<file path="src/rtl/board_input_conditioner.sv">
`default_nettype none
// ============================================================================
// Module   : board_input_conditioner
// Function : board clock divider/strobe, input synchronise+debounce with edge
//            pulses, and a stretched SoC reset from a raw reset button.
// Revision : 1.0
// ============================================================================
module board_input_conditioner #(
  parameter int                    DIVIDE_BY         = 2,
  parameter int                    NUM_INPUTS        = 4,
  parameter int                    DEBOUNCE_CYCLES   = 1000000,
  parameter int                    RESET_HOLD_CYCLES = 16,
  parameter logic [NUM_INPUTS-1:0] INPUT_RESET_VALUE = '0
) (
  input  logic                  clock,
  input  logic                  reset_n,
  input  logic [NUM_INPUTS-1:0] raw_inputs,
  input  logic                  reset_button,
  output logic                  clock_divided,
  output logic                  clock_enable,
  output logic [NUM_INPUTS-1:0] debounced,
  output logic [NUM_INPUTS-1:0] rise_pulse,
  output logic [NUM_INPUTS-1:0] fall_pulse,
  output logic                  system_reset_n
);

  localparam int c_HALF   = DIVIDE_BY / 2;
  localparam int c_DIV_W  = (c_HALF > 1) ? $clog2(c_HALF) : 1;
  localparam int c_DEB_W  = $clog2(DEBOUNCE_CYCLES);
  localparam int c_HOLD_W = (RESET_HOLD_CYCLES > 1) ? $clog2(RESET_HOLD_CYCLES) : 1;
  localparam int c_NCH    = NUM_INPUTS + 1;

  localparam logic [c_DIV_W-1:0]  c_DIV_TERM = c_DIV_W'(c_HALF - 1);
  localparam logic [c_DEB_W-1:0]  c_DEB_MAX  = c_DEB_W'(DEBOUNCE_CYCLES - 1);
  localparam logic [c_HOLD_W-1:0] c_HOLD_MAX = c_HOLD_W'(RESET_HOLD_CYCLES - 1);
  // Channel NUM_INPUTS is the reset button, which always resets low.
  localparam logic [c_NCH-1:0]    c_SYNC_RST = {1'b0, INPUT_RESET_VALUE};

  logic [c_DIV_W-1:0] div_cnt_q, div_cnt_d;
  logic               div_clk_q, div_clk_d;
  logic               div_en_q;

  always_comb begin
    div_cnt_d = div_cnt_q + c_DIV_W'(1);
    div_clk_d = div_clk_q;
    if (div_cnt_q == c_DIV_TERM) begin
      div_cnt_d = '0;
      div_clk_d = ~div_clk_q;
    end
  end

  // Strobe is registered so it lines up with the cycle whose end raises the divided clock.
  always_ff @(posedge clock or negedge reset_n) begin
    if (!reset_n) begin
      div_cnt_q <= '0;
      div_clk_q <= 1'b0;
      div_en_q  <= 1'b0;
    end else begin
      div_cnt_q <= div_cnt_d;
      div_clk_q <= div_clk_d;
      div_en_q  <= (div_cnt_d == c_DIV_TERM) && !div_clk_d;
    end
  end

  logic [c_NCH-1:0] sync1_q, sync2_q;

  always_ff @(posedge clock or negedge reset_n) begin
    if (!reset_n) begin
      sync1_q <= c_SYNC_RST;
      sync2_q <= c_SYNC_RST;
    end else begin
      sync1_q <= {reset_button, raw_inputs};
      sync2_q <= sync1_q;
    end
  end

  logic [c_NCH-1:0] deb_w;
  logic [c_NCH-1:0] accept_w;

  for (genvar i = 0; i < c_NCH; i++) begin : g_chan
    logic [c_DEB_W-1:0] cnt_q;
    logic               deb_q;

    assign accept_w[i] = (sync2_q[i] != deb_q) && (cnt_q == c_DEB_MAX);
    assign deb_w[i]    = deb_q;

    always_ff @(posedge clock or negedge reset_n) begin
      if (!reset_n) begin
        cnt_q <= '0;
        deb_q <= c_SYNC_RST[i];
      end else if (sync2_q[i] == deb_q) begin
        cnt_q <= '0;
      end else if (accept_w[i]) begin
        cnt_q <= '0;
        deb_q <= sync2_q[i];
      end else begin
        cnt_q <= cnt_q + c_DEB_W'(1);
      end
    end
  end

  logic [NUM_INPUTS-1:0] rise_q, fall_q;

  always_ff @(posedge clock or negedge reset_n) begin
    if (!reset_n) begin
      rise_q <= '0;
      fall_q <= '0;
    end else begin
      rise_q <= accept_w[NUM_INPUTS-1:0] &  sync2_q[NUM_INPUTS-1:0];
      fall_q <= accept_w[NUM_INPUTS-1:0] & ~sync2_q[NUM_INPUTS-1:0];
    end
  end

  typedef enum logic [0:0] {
    ST_HOLD = 1'b0,
    ST_RUN  = 1'b1
  } rst_state_t;

  rst_state_t          rst_state_q;
  logic [c_HOLD_W-1:0] hold_cnt_q;
  logic                sys_rst_n_q;
  logic                btn_w;

  assign btn_w = deb_w[NUM_INPUTS];

  always_ff @(posedge clock or negedge reset_n) begin
    if (!reset_n) begin
      rst_state_q <= ST_HOLD;
      hold_cnt_q  <= '0;
      sys_rst_n_q <= 1'b0;
    end else begin
      case (rst_state_q)
        ST_HOLD: begin
          if (btn_w) begin
            hold_cnt_q <= '0;
          end else if (hold_cnt_q == c_HOLD_MAX) begin
            hold_cnt_q  <= '0;
            rst_state_q <= ST_RUN;
            sys_rst_n_q <= 1'b1;
          end else begin
            hold_cnt_q <= hold_cnt_q + c_HOLD_W'(1);
          end
        end
        ST_RUN: begin
          if (btn_w) begin
            hold_cnt_q  <= '0;
            rst_state_q <= ST_HOLD;
            sys_rst_n_q <= 1'b0;
          end
        end
        default: begin
          hold_cnt_q  <= '0;
          rst_state_q <= ST_HOLD;
          sys_rst_n_q <= 1'b0;
        end
      endcase
    end
  end

  assign clock_divided  = div_clk_q;
  assign clock_enable   = div_en_q;
  assign debounced      = deb_w[NUM_INPUTS-1:0];
  assign rise_pulse     = rise_q;
  assign fall_pulse     = fall_q;
  assign system_reset_n = sys_rst_n_q;

endmodule
`default_nettype wire

</file>
<file path="config.mk">
export PLATFORM = ihp-sg13g2
export DESIGN_NAME = board_input_conditioner
export DESIGN_NICKNAME = d
export VERILOG_FILES = /design/src/rtl/board_input_conditioner.sv
export SDC_FILE = /design/constraint.sdc
export NUM_CORES = 1
export LEC_CHECK = 0
export BUFFER_PORTS_ARGS = -buffer_cell sg13g2_buf_4
export CAP_MARGIN = 10
export CORE_MARGIN = 22
export CORE_UTILIZATION = 60
export DETAILED_ROUTE_END_ITERATION = 8
export PLACE_DENSITY = 0.81
export SLEW_MARGIN = 20
export SYNTH_ARGS = -nofsm -noshare
export SYNTH_HDL_FRONTEND = slang
export SYNTH_SLANG_ARGS = --single-unit
</file>
<file path="constraint.sdc">
create_clock -name clock -period 1.7 [get_ports clock]
set_input_delay 0 -clock clock [delete_from_list [all_inputs] [get_ports clock]]
set_output_delay 0 -clock clock [all_outputs]
set_load 0.005 [all_outputs]
</file>
==> results.yml, run 1 <==
critical_path:
  crit_type: "register to register"
  crit_fanout: 8
  worst-path-buf-inv: 1
  slowest_delay_ns: 0.33
  crit_chain: "nand3_1 > or4_1 > buf_1 > or3_1 > a21oi_1"
  start_kind: "register"
  worst_setup_path_end_kind: "register"
  required_ns: 1.93
  critical_path.slowest_cell: "or4_1"
  crit_family: "simple AND/OR/NAND/NOR gates"
  arrival_ns: 1.59
grt:
  grt_pass1_vias: 4938
  grtUsageTotal_pct: 7.25
  grt_use_metal4_pct: 0.187
  grt_pass1_wl_um: 29300
  gr-usage-metal2_pct: 19.7
  top_usage_layer: "Metal2"
  antenna_found_initial: 0
  grt_max_degree: 17
  use_metal3_pct: 10.3
  gr-total-overflow: 0
logic_synthesis:
  ys_ff_latch: 131
  ys_warn_count: 1
  synth_area_leader_cell: "dfrbpq_1"
  seq_area_frac_synth_pct: 54.6
  synthDistinctLibCells: 30
  avgSynthCellArea_um2: 18.2
  synthCells: 647
  ys_top_cells_by_area: "dfrbpq_1 (55%), xnor2_1 (5.4%), nor2_1 (4.8%), xor2_1 (3.5%), nand4_1 (3.0%)"
  netlist_area_um2: 11800
  synth_nets: 654
  yosysTopAreaCellShare_pct: 54.6
die:
  coreArea_um2: 19000
  rows: 36
  fp.dieW_um: 184
  dieArea_um2: 33800
  die_h_um: 184
  tapCellCount: 0
  pin_count: 22
  start_util_pct: 61.8
clock_network:
  clock_path_buffers: 3
  tritoncts.num_buffers: 49
  cts.htree.levels: 5
  cts_tree: "done"
  cts.repair.resized: 0
  cts-root-buf: "buf_8"
  insertion_delay_ns: 0.37
  clock-sinks: 131
  cts.clk_slew.worst_paths_ns: 0.02
min_path:
  hp-class: "input port to register"
pwr:
  switching_share_pct: 14.5
  leakagePower_uw: 0.447
  clkPwrFrac_pct: 47.1
  power_density_nw_per_um2: 610
  power_frac_seq_pct: 51.4
  internal-power_uw: 7040
  fin_total_pwr_uw: 8230
  switchingPower_uw: 1200
  ir_worst_vdd_mv: 8.81
  share_comb_of_total_power_pct: 1.5
route:
  wl_per_cell_um: 24.3
  drc: 0
  first_iter_violations: 296
  vias: 4823
  wl_um: 17400
  ant_nets: 0
  vias_per_cell: 6.74
  dr.pass1.iters: 4
layout:
  final_nets: 722
  fin_cells: 716
  drive_gt1_share_pct: 11.0
  area_growth_pct: 14.9
  diodes: 0
  fillCellCount: 776
timing:
  period_share_pct: 80.3
  final.setup.tns_ns: 0
  finalMaxSlewViolations: 0
  finalSetupViolations: 0
  drv_fanout: 1
  max_freq_mhz: 733
  slew_headroom_pct: 84.1
  hold_viol: 0
  rsz0062_at_grt: "no"
  clock_skew_ns: 0.00886
  fin_crit_ns: 1.37
  worst_pin_slew_ns: 0.398
placement:
  dp.cells: 658
  port_buffers: 21
  place_congestion: 0.480
  dp_hpwl_um: 12000
flow_run:
  maxCapViolCount: 0
run_status:
  violations: "fanout limit"
  status: "complete, but fails checks"
-- state kept, by name, indices dropped and copies added, names as in the netlist, 4 cells and up --
register      count
sync2_q           5
g_chan.deb_q      4
g_chan.cnt_q    100
hold_cnt_q        4
fall_pulse        4
sync1_q           5
rise_pulse        4
-- worst reg2reg max path, stage by stage, from the launching register on --
cell and delay, ns:
dfrbpq_1 0.22, nand3_1 0.24, or4_1 0.33, buf_1 0.18
or3_1 0.18, a21oi_1 0.08
-- through the flow --
stage	instance area, um^2	utilization, %	worst slack, ns	hold slack (ns)
2_1_floorplan	11800	-	0.510	0.0322
3_3_place_gp	11900	62.5	0.404	0.0918
3_5_place_dp	11900	62.5	0.370	0.0922
6_report	13500	71.0	0.335	0.106
4_1_cts	13500	71.0	0.351	0.0838
5_1_grt	13500	71.0	0.207	0.0809
-- final timing paths --
| kind | start | to | slack (ns) | cells past startpoint |
|---|---|---|---|---|
| worst min-delay path | raw_inputs[3] | sync1_q[3] | 0.11 | 2 |
| min in group asynchronous | reset_n | g_chan[0].cnt_q[17] | 0.22 | 2 |
| max in group asynchronous | reset_n | g_chan[2].cnt_q[18] | 0.83 | 5 |
| worst max-delay path | g_chan[4].cnt_q[6] | g_chan[4].cnt_q[17] | 0.33 | 5 |
| worst max register to register | g_chan[4].cnt_q[6] | g_chan[4].cnt_q[17] | 0.33 | 5 |
| worst min register to register | sync1_q[3] | sync2_q[3] | 0.19 | 0 |
-- power groups by stage --
stage	logic [uW]	clock network [uW]	registers, uW
2_1_floorplan	57.3	0	4250
3_3_place_gp	110	0	4260
3_5_place_dp	113	0	4260
4_1_cts	123	3910	4230
5_1_grt	136	4060	4230
6_report	121	3880	4230
-- kinds of logic after synthesis --
logic type      share of synthesized area [%]
simple gates                             24.8
flops                                    54.6
buf+inv                                  5.54
xor+xnor                                 8.89
compound gates                           4.89
mux                                      1.24
-- Yosys cell counts --
cell / number
or4_1: 7
xor2_1: 28
nand2b_1: 5
a21oi_1: 20
and2_1: 10
nor2_1: 77
dfrbpq_1: 131
buf_8: 4
or3_1: 21
nor3_1: 19
and4_1: 12
o21ai_1: 29
nand4_1: 32
nand3_1: 30
nand3b_1: 2
nor4_1: 24
or2_1: 4
mux2_1: 8
nor2b_1: 7
inv_1: 26
buf_4: 3
a221oi_1: 9
xnor2_1: 44
or4_2: 1
buf_1: 35
buf_2: 13
nor3_2: 2
nand2_1: 25
nor4_2: 3
and3_1: 16
-- layout make-up --
type,instances,area (um^2),share of cell area [%]
Clock inverter,3,16.3,0.121
Clock buffer,49,1500,11.1
Sequential cell,131,6420,47.6
Inverter,26,142,1.05
Multi-Input combinational cell,435,4680,34.7
Timing Repair Buffer,72,735,5.45
-- layer usage --
metal	wire [um]	share of wire (%)
Metal3	7140	41
Metal5	10	0.058
Metal4	522	3.0
Metal2	9690	56
-- repair_timing --
action | CTS | global route
setup buffers | 0 | 0
hold endpoints to repair | 11 | 0
hold buffers | 6 | 0
-- placed cells by master, fill, tap and decap left out, types with 25 or more instances in the layout --
cell type  count
buf_1         42
buf_8         33
dfrbpq_1     131
inv_1         29
nand2_1       25
nand3_1       30
nand4_1       32
nor2_1        77
o21ai_1       29
xnor2_1       44
xor2_1        28
Power figures use the tool's default switching activity.
==> run 2: changes to the inputs <==
--- a/config.mk
+++ b/config.mk
@@ -8,9 +8,9 @@
 export BUFFER_PORTS_ARGS = -buffer_cell sg13g2_buf_4
 export CAP_MARGIN = 10
 export CORE_MARGIN = 22
-export CORE_UTILIZATION = 60
+export CORE_UTILIZATION = 55
 export DETAILED_ROUTE_END_ITERATION = 8
-export PLACE_DENSITY = 0.81
+export PLACE_DENSITY = 0.78
 export SLEW_MARGIN = 20
 export SYNTH_ARGS = -nofsm -noshare
 export SYNTH_HDL_FRONTEND = slang
==> constraint.sdc (replaced) <==
create_clock -name clock -period 1.2 [get_ports clock]
set_input_delay 0 -clock clock [delete_from_list [all_inputs] [get_ports clock]]
set_output_delay 0 -clock clock [all_outputs]
set_load 0.005 [all_outputs]
==> results.yml, run 2 (synthesis results as in run 1) <==
run_status:
  violations: "fanout limit"
  status: "complete, but fails checks"
critical_path:
  critPathLaunch: "g_chan[3].cnt_q[2]"
  start_kind: "register"
  crit_chain: "nand4_1 > or4_1 > buf_8 > or3_1 > a221oi_1"
  crit_type: "register to register"
  slowest_delay_ns: 0.29
  rr_worst_depth: 5
  critical_path.slowest_cell: "or4_1"
  timing.rr.end: "g_chan[3].cnt_q[17]"
  worst_setup_path_end_kind: "register"
  arrival_ns: 1.39
  reg2reg_setup_slack_ns: 0.03
  reg2reg_from: "g_chan[3].cnt_q[2]"
  required_ns: 1.43
  crit_fanout: 5
  cp-endpoint: "g_chan[3].cnt_q[17]"
timing:
  finalHoldWorstSlack_ns: 0.103
  hold_viol: 0
  slew_headroom_pct: 84.2
  rsz0062_at_grt: "yes"
  worst_pin_slew_ns: 0.397
  fin_crit_ns: 1.17
  finalMaxSlewViolations: 0
  max_freq_mhz: 855
  period_share_pct: 97.5
  clock_skew_ns: 0.0160
  finalSetupViolations: 0
  drv_fanout: 1
grt:
  grt_pass1_vias: 4993
  grt_max_degree: 17
  grt_pass1_wl_um: 29700
  antenna_found_initial: 0
  grtUsageTotal_pct: 6.85
  gr-total-overflow: 0
route:
  dr.pass1.iters: 5
  vias: 5101
  first_iter_violations: 390
  vias_per_cell: 6.56
  wl_metal4_um: 704
  wl_metal2_um: 10300
  wl_metal3_um: 7250
  wl_per_cell_um: 23.5
  wl_um: 18300
  ant_nets: 0
  drc: 0
layout:
  final_common_cell: "dfrbpq_1"
  drive_gt1_share_pct: 16.0
  area_growth_pct: 20.4
  largest_reg_flops: 100
  final_nets: 783
  diodes: 0
  fin_cells: 777
  post-route-util_pct: 67.5
  regMostFlops: "g_chan.cnt_q"
  fillCellCount: 931
  layout_common_cells: "dfrbpq_1 (115), buf_1 (82), nor2_1 (76)"
  reg_top3: "g_chan.cnt_q (100), sync1_q (5), sync2_q (5)"
die:
  rows: 38
  pin_count: 22
  tapCellCount: 0
  start_util_pct: 56.1
  die_h_um: 190
  dieArea_um2: 36200
  fp.dieW_um: 190
  coreArea_um2: 21000
clock_network:
  cts.clk_slew.worst_paths_ns: 0.02
  tritoncts.num_buffers: 49
  clock-sinks: 131
  cts.htree.levels: 5
  clock_path_buffers: 3
  cts-root-buf: "buf_8"
  insertion_delay_ns: 0.37
  cts_tree: "done"
placement:
  dp_hpwl_um: 12600
  port_buffers: 21
  place_congestion: 0.510
  dp.cells: 698
pwr:
  leakagePower_uw: 0.533
  ir_worst_vdd_mv: 9.51
  power_density_nw_per_um2: 827
  fin_total_pwr_uw: 11700
min_path:
  hp-class: "input port to register"
flow_run:
  maxCapViolCount: 0
-- run 2: timing repair --
item / in CTS / in global routing
setup buffers: 2 / 19
pin swaps: 2 / 29
endpoints found under the hold margin: 13 / 0
gates resized for setup: 1 / 31
hold buffers: 6 / 0
setup endpoints to repair: 3 / 38
cloned: 0 / 0
-- run 2: through the flow --
step | instance area, um^2 | TNS (ns) | worst slack [ns]
global placement | 12200 | 0 | 0.0518
floorplan | 11800 | 0 | 0.0103
CTS | 13900 | 0 | 0.00575
global route | 14100 | -0.0718 | -0.0374
finish | 14100 | 0 | 0.0305
detailed placement | 12200 | 0 | 0.00696
-- run 2: area by class of cell --
type                            instances  area [um^2]  area share, %
Clock buffer                           49         1500           10.6
Clock inverter                          3         16.3          0.115
Inverter                               26          142           1.00
Multi-Input combinational cell        435         4730           33.5
Sequential cell                       131         6450           45.6
Timing Repair Buffer                  133         1300           9.22
-- run 2: layer usage --
layer   vias to the layer above  track usage, %  share of wire, %
Metal5                        -               0             0.011
Metal4                        4          0.0374               3.9
Metal3                      177            9.80                40
Metal2                     2304            18.6                56
Metal1                     2616               -                 -
-- run 2: worst max-delay path, delay by kind of cell, from the launching register on --
| kind | cells | cell delay, ns |
|---|---|---|
| AND/OR/NAND/NOR | 3 | 0.61 |
| flip-flops | 1 | 0.20 |
| AO/OA/AOI/OAI | 1 | 0.12 |
| buffers and inverters | 1 | 0.11 |
-- run 2: worst min-delay path by stage --
stage | to | depth (start not counted) | startpoint
final | sync1_q[2] | 2 | raw_inputs[2]
after global routing | sync1_q[1] | 2 | raw_inputs[1]
after CTS | sync1_q[2] | 2 | raw_inputs[2]
after detailed placement | sync1_q[1] | 1 | raw_inputs[1]
after global placement | sync1_q[3] | 1 | raw_inputs[3]
after floorplan | sync1_q[0] | 0 | raw_inputs[0]
-- run 2: power by group --
part / internal (uW) / total (uW) / switching (uW)
Sequential: 5960 / 5990 / 33.0
Combinational: 81.2 / 204 / 122
Clock: 3950 / 5500 / 1550
Total: 9990 / 11700 / 1700
==> run 3: changes to the inputs <==
--- a/config.mk
+++ b/config.mk
@@ -10,6 +10,7 @@
 export CORE_MARGIN = 22
 export CORE_UTILIZATION = 55
 export DETAILED_ROUTE_END_ITERATION = 8
+export MAX_ROUTING_LAYER = Metal4
 export PLACE_DENSITY = 0.78
 export SLEW_MARGIN = 20
 export SYNTH_ARGS = -nofsm -noshare
==> results.yml, run 3 (synthesis results as in run 1) <==
pwr:
  switchingPower_uw: 1700
  fin_total_pwr_uw: 11700
  power_frac_seq_pct: 51.2
  share_comb_of_total_power_pct: 1.7
  leakagePower_uw: 0.537
  switching_share_pct: 14.6
  ir_worst_vdd_mv: 9.53
  internal-power_uw: 9990
  clkPwrFrac_pct: 47.0
  power_density_nw_per_um2: 830
grt:
  grt_pass1_wl_um: 29800
  grt_max_degree: 17
  grt_pass1_vias: 5018
  grtUsageTotal_pct: 9.48
  antenna_found_initial: 0
  gr-total-overflow: 0
route:
  drc: 0
  vias_per_cell: 6.48
  first_iter_violations: 361
  dr.pass1.iters: 5
  vias: 5014
  ant_nets: 0
  wl_um: 18200
  wl_per_cell_um: 23.5
critical_path:
  start_kind: "register"
  arrival_ns: 1.43
  crit_type: "register to register"
  worst_setup_path_end_kind: "register"
  required_ns: 1.44
  critPathLaunch: "g_chan[0].cnt_q[6]"
  crit_fanout: 7
  reg2reg_from: "g_chan[0].cnt_q[6]"
clock_network:
  clock-sinks: 131
  cts.clk_slew.worst_paths_ns: 0.03
  cts.htree.levels: 5
  cts_tree: "done"
  tritoncts.num_buffers: 49
  clock_path_buffers: 3
  cts-root-buf: "buf_8"
  insertion_delay_ns: 0.37
timing:
  fin_crit_ns: 1.19
  worst_pin_slew_ns: 0.390
  finalMaxSlewViolations: 0
  drv_fanout: 1
  finalSetupViolations: 0
  max_freq_mhz: 843
  rsz0062_at_grt: "yes"
  clock_skew_ns: 0.00746
  hold_viol: 0
  period_share_pct: 98.8
  slew_headroom_pct: 84.5
  final.setup.tns_ns: 0
die:
  coreArea_um2: 21000
  dieArea_um2: 36200
  start_util_pct: 56.1
  tapCellCount: 0
  rows: 38
  die_h_um: 190
  fp.dieW_um: 190
  pin_count: 22
layout:
  final_nets: 780
  final_common_cell: "dfrbpq_1"
  largest_reg_flops: 100
  fillCellCount: 931
  diodes: 0
  drive_gt1_share_pct: 14.9
  area_growth_pct: 19.8
  regMostFlops: "g_chan.cnt_q"
  reg_top3: "g_chan.cnt_q (100), sync1_q (5), sync2_q (5)"
  layout_common_cells: "dfrbpq_1 (117), buf_1 (82), nor2_1 (76)"
flow_run:
  maxCapViolCount: 0
placement:
  place_congestion: 0.618
  dp_hpwl_um: 12600
  port_buffers: 21
min_path:
  hp-class: "input port to register"
  worstHoldStart: "raw_inputs[3]"
run_status:
  status: "complete, but fails checks"
  violations: "fanout limit"
## run 3: cell count changes in the layout (fill, tap and decap cells not counted), sizes merged
cell / before / now
buf: 176 / 173
## run 3: per-layer routing
metal	part of all wire [%]	global-route usage [%]	wire, um
Metal2	57	18.4	10400
Metal3	40	9.80	7230
Metal5	0	-	0
Metal4	3.1	0.112	569
## run 3: area by class of cell
type / instances / area [um^2] / area share, %
Multi-Input combinational cell: 435 / 4700 / 33.4
Timing Repair Buffer: 130 / 1280 / 9.07
Clock inverter: 3 / 16.3 / 0.116
Sequential cell: 131 / 6440 / 45.8
Clock buffer: 49 / 1500 / 10.7
Inverter: 26 / 142 / 1.01
## run 3: power groups by stage
stage	clock network, uW	logic [uW]	registers (uW)
floorplan	0	81.1	6030
global placement	0	181	6030
detailed placement	0	191	6030
CTS	5550	205	5990
global route	5770	224	6000
finish	5500	202	5990
## run 3: final timing paths
path	to	slack [ns]	cells past startpoint
worst max-delay path	g_chan[0].cnt_q[17]	0.01	6
worst min-delay path	sync1_q[3]	0.11	2
worst max register to register	g_chan[0].cnt_q[17]	0.01	6
worst min register to register	sync2_q[3]	0.19	0
max in group asynchronous	fall_pulse[3]	0.45	4
min in group asynchronous	g_chan[0].cnt_q[9]	0.23	2
## run 3: repair_timing
action / in CTS / in global routing
pin swaps: 2 / 28
setup endpoints to repair: 3 / 37
endpoints found under the hold margin: 13 / 0
hold buffers: 6 / 0
setup buffers: 2 / 16
resized for setup: 1 / 21
## run 3: worst max-delay path, cell delays in order, from the launching register on
cell and delay [ns]:
dfrbpq_1 0.17, nor4_1 0.23, nand4_1 0.17, nor4_1 0.18, buf_2 0.14, buf_4 0.12
nor4_1 0.06
## run 3: per-stage QoR
stage | area (um^2) | worst slack [ns] | instances | utilization (%) | hold slack, ns
2_1_floorplan | 11800 | 0.0103 | 647 | - | 0.0322
3_3_place_gp | 12200 | 0.0518 | 697 | 58.4 | 0.0918
3_5_place_dp | 12200 | 0.00696 | 698 | 58.4 | 0.0924
4_1_cts | 13900 | 0.00575 | 758 | 66.3 | 0.0820
5_1_grt | 14100 | -0.0408 | 774 | 67.2 | 0.0831
6_report | 14100 | 0.0142 | 774 | 67.2 | 0.107
